==> config.mk <==
export PLATFORM = ihp-sg13g2
export DESIGN_NAME = traffic_phase_sequencer
export DESIGN_NICKNAME = d
export VERILOG_FILES = /design/src/rtl/traffic_phase_sequencer.sv
export SDC_FILE = /design/constraint.sdc
export NUM_CORES = 1
export LEC_CHECK = 0
export BUFFER_PORTS_ARGS = -buffer_cell sg13g2_buf_4
export CAP_MARGIN = 0
export CORE_MARGIN = 25
export CORE_UTILIZATION = 30
export DETAILED_ROUTE_END_ITERATION = 6
export SYNTH_ARGS = -nofsm -noshare
export SYNTH_HDL_FRONTEND = slang
export SYNTH_SLANG_ARGS = --single-unit
==> constraint.sdc <==
create_clock -name clock -period 3.3 [get_ports clock]
set_clock_uncertainty 0.1 [all_clocks]
set_input_delay 0.165 -clock clock [delete_from_list [all_inputs] [get_ports clock]]
set_output_delay 0.165 -clock clock [all_outputs]
set_load 0.1 [all_outputs]
==> src/rtl/traffic_phase_sequencer.sv <==
// traffic_phase_sequencer
// Three-aspect lamp sequencer (RED -> GREEN -> YELLOW) with programmable
// per-phase dwell counted in enabled ticks, and a pedestrian request path
// that can shorten GREEN and grants a walk interval on the next RED entry.

module traffic_phase_sequencer #(
    parameter int CNT_W        = 8,
    parameter int RED_TICKS    = 10,
    parameter int GREEN_TICKS  = 8,
    parameter int YELLOW_TICKS = 3,
    parameter int MIN_GREEN    = 2
) (
    input  logic             clock,
    input  logic             reset,
    input  logic             enable,
    input  logic             ped_req,
    output logic [2:0]       light,
    output logic             walk,
    output logic             ped_ack,
    output logic [CNT_W-1:0] phase_cnt
);

    typedef enum logic [1:0] {
        S_RED    = 2'b00,
        S_GREEN  = 2'b01,
        S_YELLOW = 2'b10
    } state_t;

    localparam logic [CNT_W-1:0] RED_LAST    = CNT_W'(RED_TICKS - 1);
    localparam logic [CNT_W-1:0] GREEN_LAST  = CNT_W'(GREEN_TICKS - 1);
    localparam logic [CNT_W-1:0] YELLOW_LAST = CNT_W'(YELLOW_TICKS - 1);
    localparam logic [CNT_W-1:0] MIN_G_LAST  = CNT_W'(MIN_GREEN - 1);

    state_t           state;
    logic [CNT_W-1:0] elapsed;
    logic             pending;
    logic             req_seen;
    logic             state_legal;

    // A request present this cycle counts as pending so it can act on the same edge.
    assign req_seen    = pending | ped_req;
    assign state_legal = (state == S_RED) || (state == S_GREEN) || (state == S_YELLOW);
    assign phase_cnt   = elapsed;

    // Decode the one-hot lamp code from the phase; unknown encodings show RED.
    always_comb begin
        light = 3'b100;
        case (state)
            S_RED:    light = 3'b100;
            S_GREEN:  light = 3'b010;
            S_YELLOW: light = 3'b001;
            default:  light = 3'b100;
        endcase
    end

    // Phase state machine, dwell counter, request latch and walk/ack outputs.
    always_ff @(posedge clock or posedge reset) begin
        if (reset) begin
            state   <= S_RED;
            elapsed <= '0;
            pending <= 1'b0;
            walk    <= 1'b0;
            ped_ack <= 1'b0;
        end else begin
            ped_ack <= 1'b0;
            if (ped_req) begin
                pending <= 1'b1;
            end
            // Illegal encodings recover even while frozen.
            if (enable || !state_legal) begin
                case (state)
                    S_RED: begin
                        if (elapsed == RED_LAST) begin
                            state   <= S_GREEN;
                            elapsed <= '0;
                            walk    <= 1'b0;
                        end else begin
                            elapsed <= elapsed + CNT_W'(1);
                        end
                    end
                    S_GREEN: begin
                        if ((elapsed == GREEN_LAST) ||
                            (req_seen && (elapsed >= MIN_G_LAST))) begin
                            state   <= S_YELLOW;
                            elapsed <= '0;
                        end else begin
                            elapsed <= elapsed + CNT_W'(1);
                        end
                    end
                    S_YELLOW: begin
                        if (elapsed == YELLOW_LAST) begin
                            // Serving edge: a request arriving now is absorbed by this ack.
                            state   <= S_RED;
                            elapsed <= '0;
                            pending <= 1'b0;
                            walk    <= req_seen;
                            ped_ack <= req_seen;
                        end else begin
                            elapsed <= elapsed + CNT_W'(1);
                        end
                    end
                    default: begin
                        state   <= S_RED;
                        elapsed <= '0;
                    end
                endcase
            end
        end
    end

endmodule

==> results_dict.tcl, run 1 <==
set metrics [dict create \
    reg2reg_slack_ns 1.89 \
    hpwlAfterDp_mm 2.38 \
    cts_tree "done" \
    start_kind "flop" \
    fmax_ghz 0.711 \
    post-cts-setup-buffers 0 \
    power_density_nw_per_um2 493 \
    root_buffer "buf_4" \
    die-area_um2 14400 \
    grt_max_degree 9 \
    insertion_delay_ns 0.17 \
    p_clk_frac 0.079 \
    crit_path_end_kind "flop" \
    metal3_length_mm 1.27 \
    port_buffers 16 \
    vias 779 \
    seq_power_share 0.371 \
    multiInputGateArea_um2 757 \
    slew-limit-headroom 0.900 \
    avgSynthCellArea_um2 14.5 \
    cap_violations 0 \
    drv_fanout 0 \
    cp.required_ns 3.26 \
    start_util 0.312 \
    num-fill-cells 320 \
    core_area_um2 4740 \
    hold_buffers 0 \
    grt_overflow 0 \
    grt_setup_unrepaired "no" \
    globalRouteTotalUtil 0.0308 \
    ir_worst_vdd_mv 1.81 \
    drtIter0Drc 69 \
    ys.warnings.count 1 \
    cpLargestDelayFamily "simple AND/OR/NAND/NOR gates" \
    grt_antenna_before_repair 0 \
    dp.cells 120 \
    n_antenna_cell 0 \
    ys_seq_area_frac 0.431 \
    path_buf_inv 1 \
    drive_gt1_frac 0.169 \
    critical_path.cell_chain "buf_1 > nand3_1 > nor2_1 > nand4_1 > xor2_1 > nor2_1" \
    p_switching_uw 408 \
    wirelength_metal2_mm 1.65 \
    syn_inst 102 \
    cts.sinks 13 \
    wl_mm 2.96 \
    path_class "reg -> reg" \
    setup_viol 0 \
    dr_wl_metal4_um 39 \
    p_int_uw 459 \
    cts_resized 0 \
    synth_area_um2 1480 \
    cts_buffers 3 \
    wl_per_cell_um 23.9 \
    grt_pass1_vias 793 \
    syn_nets 106 \
    worstPathMaxFanout 8 \
    slowest_delay_ns 0.24 \
    cts_max_level 1 \
    layout_worst_path_cycle_share 0.426 \
    slew_violations 0 \
    status "completed" \
    layout_min_cycle_time_ns 1.41 \
    instances_no_fill 124 \
    place.gp.congestion 0.478 \
    fp-row-count 18 \
    fin_setup_tns_ns 0 \
    dieHeight_um 120 \
    netSwitchingFraction 0.470 \
    taps 0 \
    clk_pin_slew_ns 0.05 \
    dieWidth_um 120 \
    ant_nets 0 \
    first_pass_iters 4 \
    cts_buffer_depth 2 \
    whs_ns 0.141 \
    cp_slowest_cell "dfrbpq_1" \
    pin_count 17 \
    ys_seq_elements 13 \
    area.growth.synth_to_final_pct 19.0 \
    nets 129 \
    drc_errors 0 \
    worstMarginPinSlew_ns 0.250 \
    grt_pass1_wl_mm 4.91 \
    cpMostUsedCell "nor2_1" \
    hold_violations 0 \
    comb_power_share 0.549 \
    hold_path_class "in -> reg" \
    leakage_uw 0.192 \
    cp.arrival_ns 1.36 \
    regArea_um2 637 \
    routed_via_density 6.28 \
    ys_types 23 \
]
[registers in the layout (all words and copies together), names as in the netlist]
name,cells
walk,1
ped_ack,1
pending,1
phase_cnt,8
state,2
[per-stage QoR]
step	util	setup WS (ns)	total power [uW]	area, um2
after detailed placement	0.361	1.92	804	1710
after CTS	0.372	1.90	874	1760
after floorplan	-	1.38	689	1480
after global routing	0.372	1.76	919	1760
final	0.372	1.89	867	1760
after global placement	0.361	1.98	800	1710
[per-layer routing]
metal / part of all wire / up-vias / global-route usage
Metal1: - / 416 / -
Metal2: 0.56 / 353 / 0.0829
Metal3: 0.43 / 10 / 0.0449
Metal4: 0.013 / 0 / 0
Metal5: 0 / - / 0
[power groups by stage]
stage               Clock [uW]  Combinational [uW]  Sequential [uW]
CTS                       71.4                 479              323
detailed placement           0                 478              326
global placement             0                 477              323
finish                    68.9                 476              322
global route              77.9                 511              330
floorplan                    0                 248              441
[synthesized netlist by cell type]
master	instances	area, um2
nor4_1	3	32.7
buf_1	1	7.26
nand2_1	7	50.8
nor2_1	12	87.1
buf_4	1	14.5
xnor2_1	1	14.5
nand4_1	4	43.5
and2_1	6	54.4
inv_1	5	27.2
buf_2	4	36.3
a22oi_1	4	43.4
o21ai_1	9	81.6
xor2_1	3	43.5
nor2b_1	4	36.3
a21o_1	3	38.1
dfrbpq_1	13	637
or4_2	1	16.3
a21oi_1	5	45.4
or2_1	1	9.07
nand3_1	6	54.4
nor4_2	1	21.8
nor3_1	5	45.4
nand3b_1	3	38.1
[kinds of logic after synthesis]
family / count (synthesis) / synth area share
AO/OA/AOI/OAI: 21 / 0.141
XOR/XNOR: 4 / 0.0393
buffers and inverters: 11 / 0.0577
flip-flops: 13 / 0.431
AND/OR/NAND/NOR: 53 / 0.331
[cells in the final DEF, fill, tap and decap left out, drive strengths merged, types with 3 or more instances in the layout]
cell / n
a21o: 3
a21oi: 5
a22oi: 4
and2: 6
buf: 27
dfrbpq: 13
inv: 6
nand2: 7
nand3: 6
nand3b: 3
nand4: 4
nor2: 12
nor2b: 4
nor3: 5
nor4: 4
o21ai: 9
xor2: 3
[tightest hold or removal path: stages]
cell and delay [ns]:
buf_4 0.07, nor2_1 0.06, nor2b_1 0.06
[worst paths after layout]
check	end	from	cells past startpoint
setup / recovery	phase_cnt[7]	phase_cnt[1]	6
hold / removal	pending	ped_req	3
setup reg to reg	phase_cnt[7]	phase_cnt[1]	6
hold reg to reg	walk	walk	2
max in group asynchronous	phase_cnt[1]	reset	3
min in group asynchronous	phase_cnt[5]	reset	2
[cell type report]
| class | instances | share of cell area |
|---|---|---|
| Clock buffer | 3 | 0.0247 |
| Clock inverter | 1 | 0.00309 |
| Inverter | 5 | 0.0155 |
| Multi-Input combinational cell | 78 | 0.430 |
| Sequential cell | 13 | 0.362 |
| Timing Repair Buffer | 24 | 0.165 |
Note: power is estimated with default switching activity, not from simulation.
==> run 2, diff against run 1 <==
- clock period: 3.3 -> 1.5 ns (I/O delays scaled with it)
==> run 2 against run 1 <==
Effect of this change: combinational power rose by 120%; maximum frequency rose by 8.4%; hold slack got worse by 0.12 ns; critical path type unchanged; highest routed layer unchanged.
==> results_dict.tcl, run 2 (synthesis results as in run 1) <==
set metrics [dict create \
    n_antenna_cell 0 \
    hpwlAfterDp_mm 2.44 \
    crit_path_end_kind "flop" \
    wl_mm 3.08 \
    fin_setup_tns_ns 0 \
    status "completed" \
    cts_buffers 3 \
    drv_fanout 0 \
    cts_buffer_depth 2 \
    globalRouteTotalUtil 0.0309 \
    nets 130 \
    layout_worst_path_cycle_share 0.865 \
    vias 800 \
    grt_setup_unrepaired "no" \
    metal3_length_mm 1.35 \
    hold_violations 0 \
    dieHeight_um 120 \
    layout_min_cycle_time_ns 1.30 \
    hold_buffers 0 \
    clk_pin_slew_ns 0.05 \
    cp.arrival_ns 1.26 \
    grt_antenna_before_repair 0 \
    ir_worst_vdd_mv 5.07 \
    start_kind "flop" \
    post-cts-setup-buffers 0 \
    first_pass_iters 4 \
    fmax_ghz 0.771 \
    cts.sinks 13 \
    dp.cells 120 \
    path_class "reg -> reg" \
    start_util 0.312 \
    area.growth.synth_to_final_pct 20.2 \
    cts_resized 0 \
    fp-row-count 18 \
    wirelength_metal2_mm 1.66 \
    grt_pass1_vias 789 \
    worstPathMaxFanout 8 \
    slew-limit-headroom 0.897 \
    slew_violations 0 \
    drc_errors 0 \
    place.gp.congestion 0.479 \
    ant_nets 0 \
    largest_reg_flops 8 \
    setup_viol 0 \
    cts_max_level 1 \
    taps 0 \
    drtIter0Drc 47 \
    leakage_uw 0.192 \
    routed_via_density 6.40 \
    die-area_um2 14400 \
    core_area_um2 4740 \
    dr_wl_metal4_um 64 \
    instances_no_fill 125 \
    final_common_cell "buf_4" \
    power_density_nw_per_um2 1090 \
    grt_overflow 0 \
    cap_violations 0 \
    drive_gt1_frac 0.200 \
    dieWidth_um 120 \
    worstMarginPinSlew_ns 0.258 \
    pin_count 17 \
    final_cell_mix "19 x buf_4, 12 x nor2_1, 11 x dfrbpq_1" \
    port_buffers 16 \
    root_buffer "buf_4" \
    grt_max_degree 9 \
    finalCoreUtilization 0.375 \
    cp.required_ns 1.46 \
    grt_pass1_wl_mm 4.88 \
    hold_path_class "in -> reg" \
    insertion_delay_ns 0.17 \
    cts_tree "done" \
    wl_per_cell_um 24.6 \
]
==> run 2: cell types whose count changed in the layout (fill, tap and decap cells not counted) <==
cell,delta
dfrbpq_1,-2
dfrbpq_2,+2
nor2b_1,-2
nor2b_2,+2
buf_1,+1
==> run 2: final cells by class <==
| type | count | area [um2] |
|---|---|---|
| clock buffers | 3 | 43.5 |
| clock inverters | 1 | 5.44 |
| fillers | 316 | 2960 |
| inverters | 5 | 27.2 |
| multi-input cells | 78 | 764 |
| flip-flops and latches | 13 | 640 |
| repair buffers | 25 | 298 |
==> run 2: report_power, final <==
group          total, uW  internal [uW]  switching, uW
Combinational       1050            322            733
Sequential           730            627            103
Clock                153           75.9           76.9
==> run 2: worst paths after layout <==
kind                                from            to  slack (ns)  cells past startpoint
worst max-delay path            state[1]  phase_cnt[7]        0.20                      5
worst min-delay path              enable      state[0]        0.02                      3
worst max register to register  state[1]  phase_cnt[7]        0.20                      5
worst min register to register      walk          walk        0.22                      2
max in group asynchronous          reset      state[0]        0.89                      3
min in group asynchronous          reset          walk        0.15                      2
==> run 2: critical path, cell delays in order (launching register included) <==
cell      delay, ns
dfrbpq_1       0.26
a21oi_1        0.20
nor2_1         0.23
nand4_1        0.20
xor2_1         0.14
nor2_1         0.06
==> run 2: routing by layer <==
metal / track usage / part of all wire
Metal4: 0 / 0.021
Metal5: 0 / 0
Metal3: 0.0490 / 0.44
Metal2: 0.0779 / 0.54
==> run 2: through the flow <==
stage	cell area, um2	hold WS (ns)	power, uW	setup slack (ns)
after floorplan	1490	0.120	1530	0.0761
after global placement	1720	0.192	1780	0.165
after detailed placement	1720	0.190	1790	0.135
after CTS	1770	0.00485	1940	0.124
after global routing	1780	0.0193	2040	0.0983
final	1780	0.0179	1940	0.202
==> run 3, diff against run 2 <==
- RECOVER_POWER: default -> 50
- clock period: 1.5 -> 1.08 ns (I/O delays scaled with it)
==> run 3 against run 2 <==
Effect of this change: the flow now finishes with violations (negative setup slack); sequential power is 38% higher; core utilization is 6.3 points higher; first-iteration DRC count grew 47%; sequential share of layout area shrank 4.7 points; total power rose by 50%; maximum frequency up 9.2%; critical endpoint is now phase_cnt[1]; highest routed layer unchanged.
==> results_dict.tcl, run 3 (synthesis results as in run 1) <==
set metrics [dict create \
    status "finished with violations" \
    violations "negative setup slack" \
    pin_count 17 \
    num-fill-cells 308 \
    worstPathMaxFanout 4 \
    hpwlAfterDp_mm 2.74 \
    dieHeight_um 120 \
    insertion_delay_ns 0.18 \
    die-area_um2 14400 \
    start_kind "flop" \
    n_antenna_cell 0 \
    cts_max_level 1 \
    grt_pass1_wl_mm 5.39 \
    cts_tree "done" \
    slew-limit-headroom 0.906 \
    cts_buffers 3 \
    layout_worst_path_cycle_share 1.10 \
    dp.cells 141 \
    finalCoreUtilization 0.439 \
    hold_buffers 0 \
    path_class "reg -> reg" \
    hold_violations 0 \
    nets 154 \
    hold_path_class "in -> reg" \
    routed_via_density 5.83 \
    port_buffers 16 \
    drv_fanout 0 \
    wirelength_metal2_mm 1.92 \
    ant_nets 0 \
    cp.required_ns 1.04 \
    drtIter0Drc 69 \
    instances_no_fill 149 \
    final_common_cell "buf_1" \
    wl_mm 3.49 \
    dpl_cell_area_um2 1900 \
    cp.arrival_ns 1.15 \
    finalWorstSetupSlack_ns -0.108 \
    grt_overflow 0 \
    start_util 0.312 \
    drive_gt1_frac 0.309 \
    clk_pin_slew_ns 0.05 \
    cts_buffer_depth 2 \
    dieWidth_um 120 \
    grt_setup_unrepaired "yes" \
    root_buffer "buf_4" \
    grt_pass1_vias 871 \
    drc_errors 0 \
    fmax_ghz 0.842 \
    wl_per_cell_um 23.4 \
    first_pass_iters 4 \
    slew_violations 0 \
    worstMarginPinSlew_ns 0.237 \
    ir_worst_vdd_mv 17.6 \
    finalInstanceArea_um2 2080 \
    layout_min_cycle_time_ns 1.19 \
    whs_ns 0.0920 \
    metal3_length_mm 1.48 \
    leakage_uw 0.176 \
    largest_reg_flops 8 \
    globalRouteTotalUtil 0.0333 \
    power_density_nw_per_um2 1400 \
    crit_path_end_kind "flop" \
    vias 869 \
    grt_max_degree 9 \
    cts.sinks 13 \
    cap_violations 0 \
    taps 0 \
    final_cell_mix "27 x buf_1, 17 x buf_4, 9 x nor2_1, 9 x o21ai_1, 8 x dfrbpq_2" \
    grt_antenna_before_repair 0 \
    dr_wl_metal4_um 88 \
    core_area_um2 4740 \
    area.growth.synth_to_final_pct 40.5 \
    place.gp.congestion 0.481 \
    dp_slack_ns -0.118 \
    setup_viol 12 \
    fp-row-count 18 \
]
==> run 3: cell types whose count changed in the layout (fill, tap and decap cells not counted), sizes merged <==
cell and delta:
dlygate4sd2 +1, buf +23
==> run 3: final timing paths <==
kind / cells past startpoint / endpoint / slack, ns / startpoint
setup / recovery: 6 / phase_cnt[1] / -0.11 / phase_cnt[7]
setup reg to reg: 6 / phase_cnt[1] / -0.11 / phase_cnt[7]
max in group asynchronous: 3 / phase_cnt[2] / 0.34 / reset
hold / removal: 4 / state[1] / 0.09 / enable
hold reg to reg: 2 / walk / 0.24 / walk
min in group asynchronous: 2 / phase_cnt[1] / 0.30 / reset
==> run 3: power by group <==
group | internal, uW | switching [uW] | total (uW)
sequential | 882 | 124 | 1010
clock | 105 | 110 | 215
combinational | 583 | 1100 | 1690
==> run 3: layout make-up <==
cell class | instances | area, um2 | share of cell area
repair buffers | 49 | 535 | 0.258
clock buffers | 3 | 43.5 | 0.0210
flip-flops and latches | 13 | 651 | 0.314
clock inverters | 1 | 5.44 | 0.00262
inverters | 5 | 27.2 | 0.0131
multi-input cells | 78 | 815 | 0.392
==> run 3: worst max-delay path, stage by stage, from the launching register on <==
cell and delay [ns]:
dfrbpq_2 0.20, or4_2 0.26, o21ai_1 0.12, and2_2 0.15, buf_1 0.08, a21o_1 0.10, o21ai_1 0.06
==> run 3: repair_timing <==
item | 4_1_cts | 5_1_grt
gates cloned | 0 | 0
pin swaps | 9 | 11
setup buffers | 4 | 3
endpoints found under the setup margin | 13 | 15
resized for setup | 5 | 11
==> run 3: metrics by stage <==
step           power [uW]  setup TNS, ns
2_1_floorplan        2200          -1.80
3_3_place_gp         2560         -0.603
3_5_place_dp         2580         -0.792
4_1_cts              2860         -0.660
5_1_grt              3070          -1.31
6_report             2910         -0.768
==> run 3: per-layer routing <==
layer,track usage,up-vias,share of wire
Metal1,-,459,-
Metal2,0.0858,387,0.55
Metal3,0.0515,23,0.42
Metal4,0,0,0.025
Metal5,0,-,0
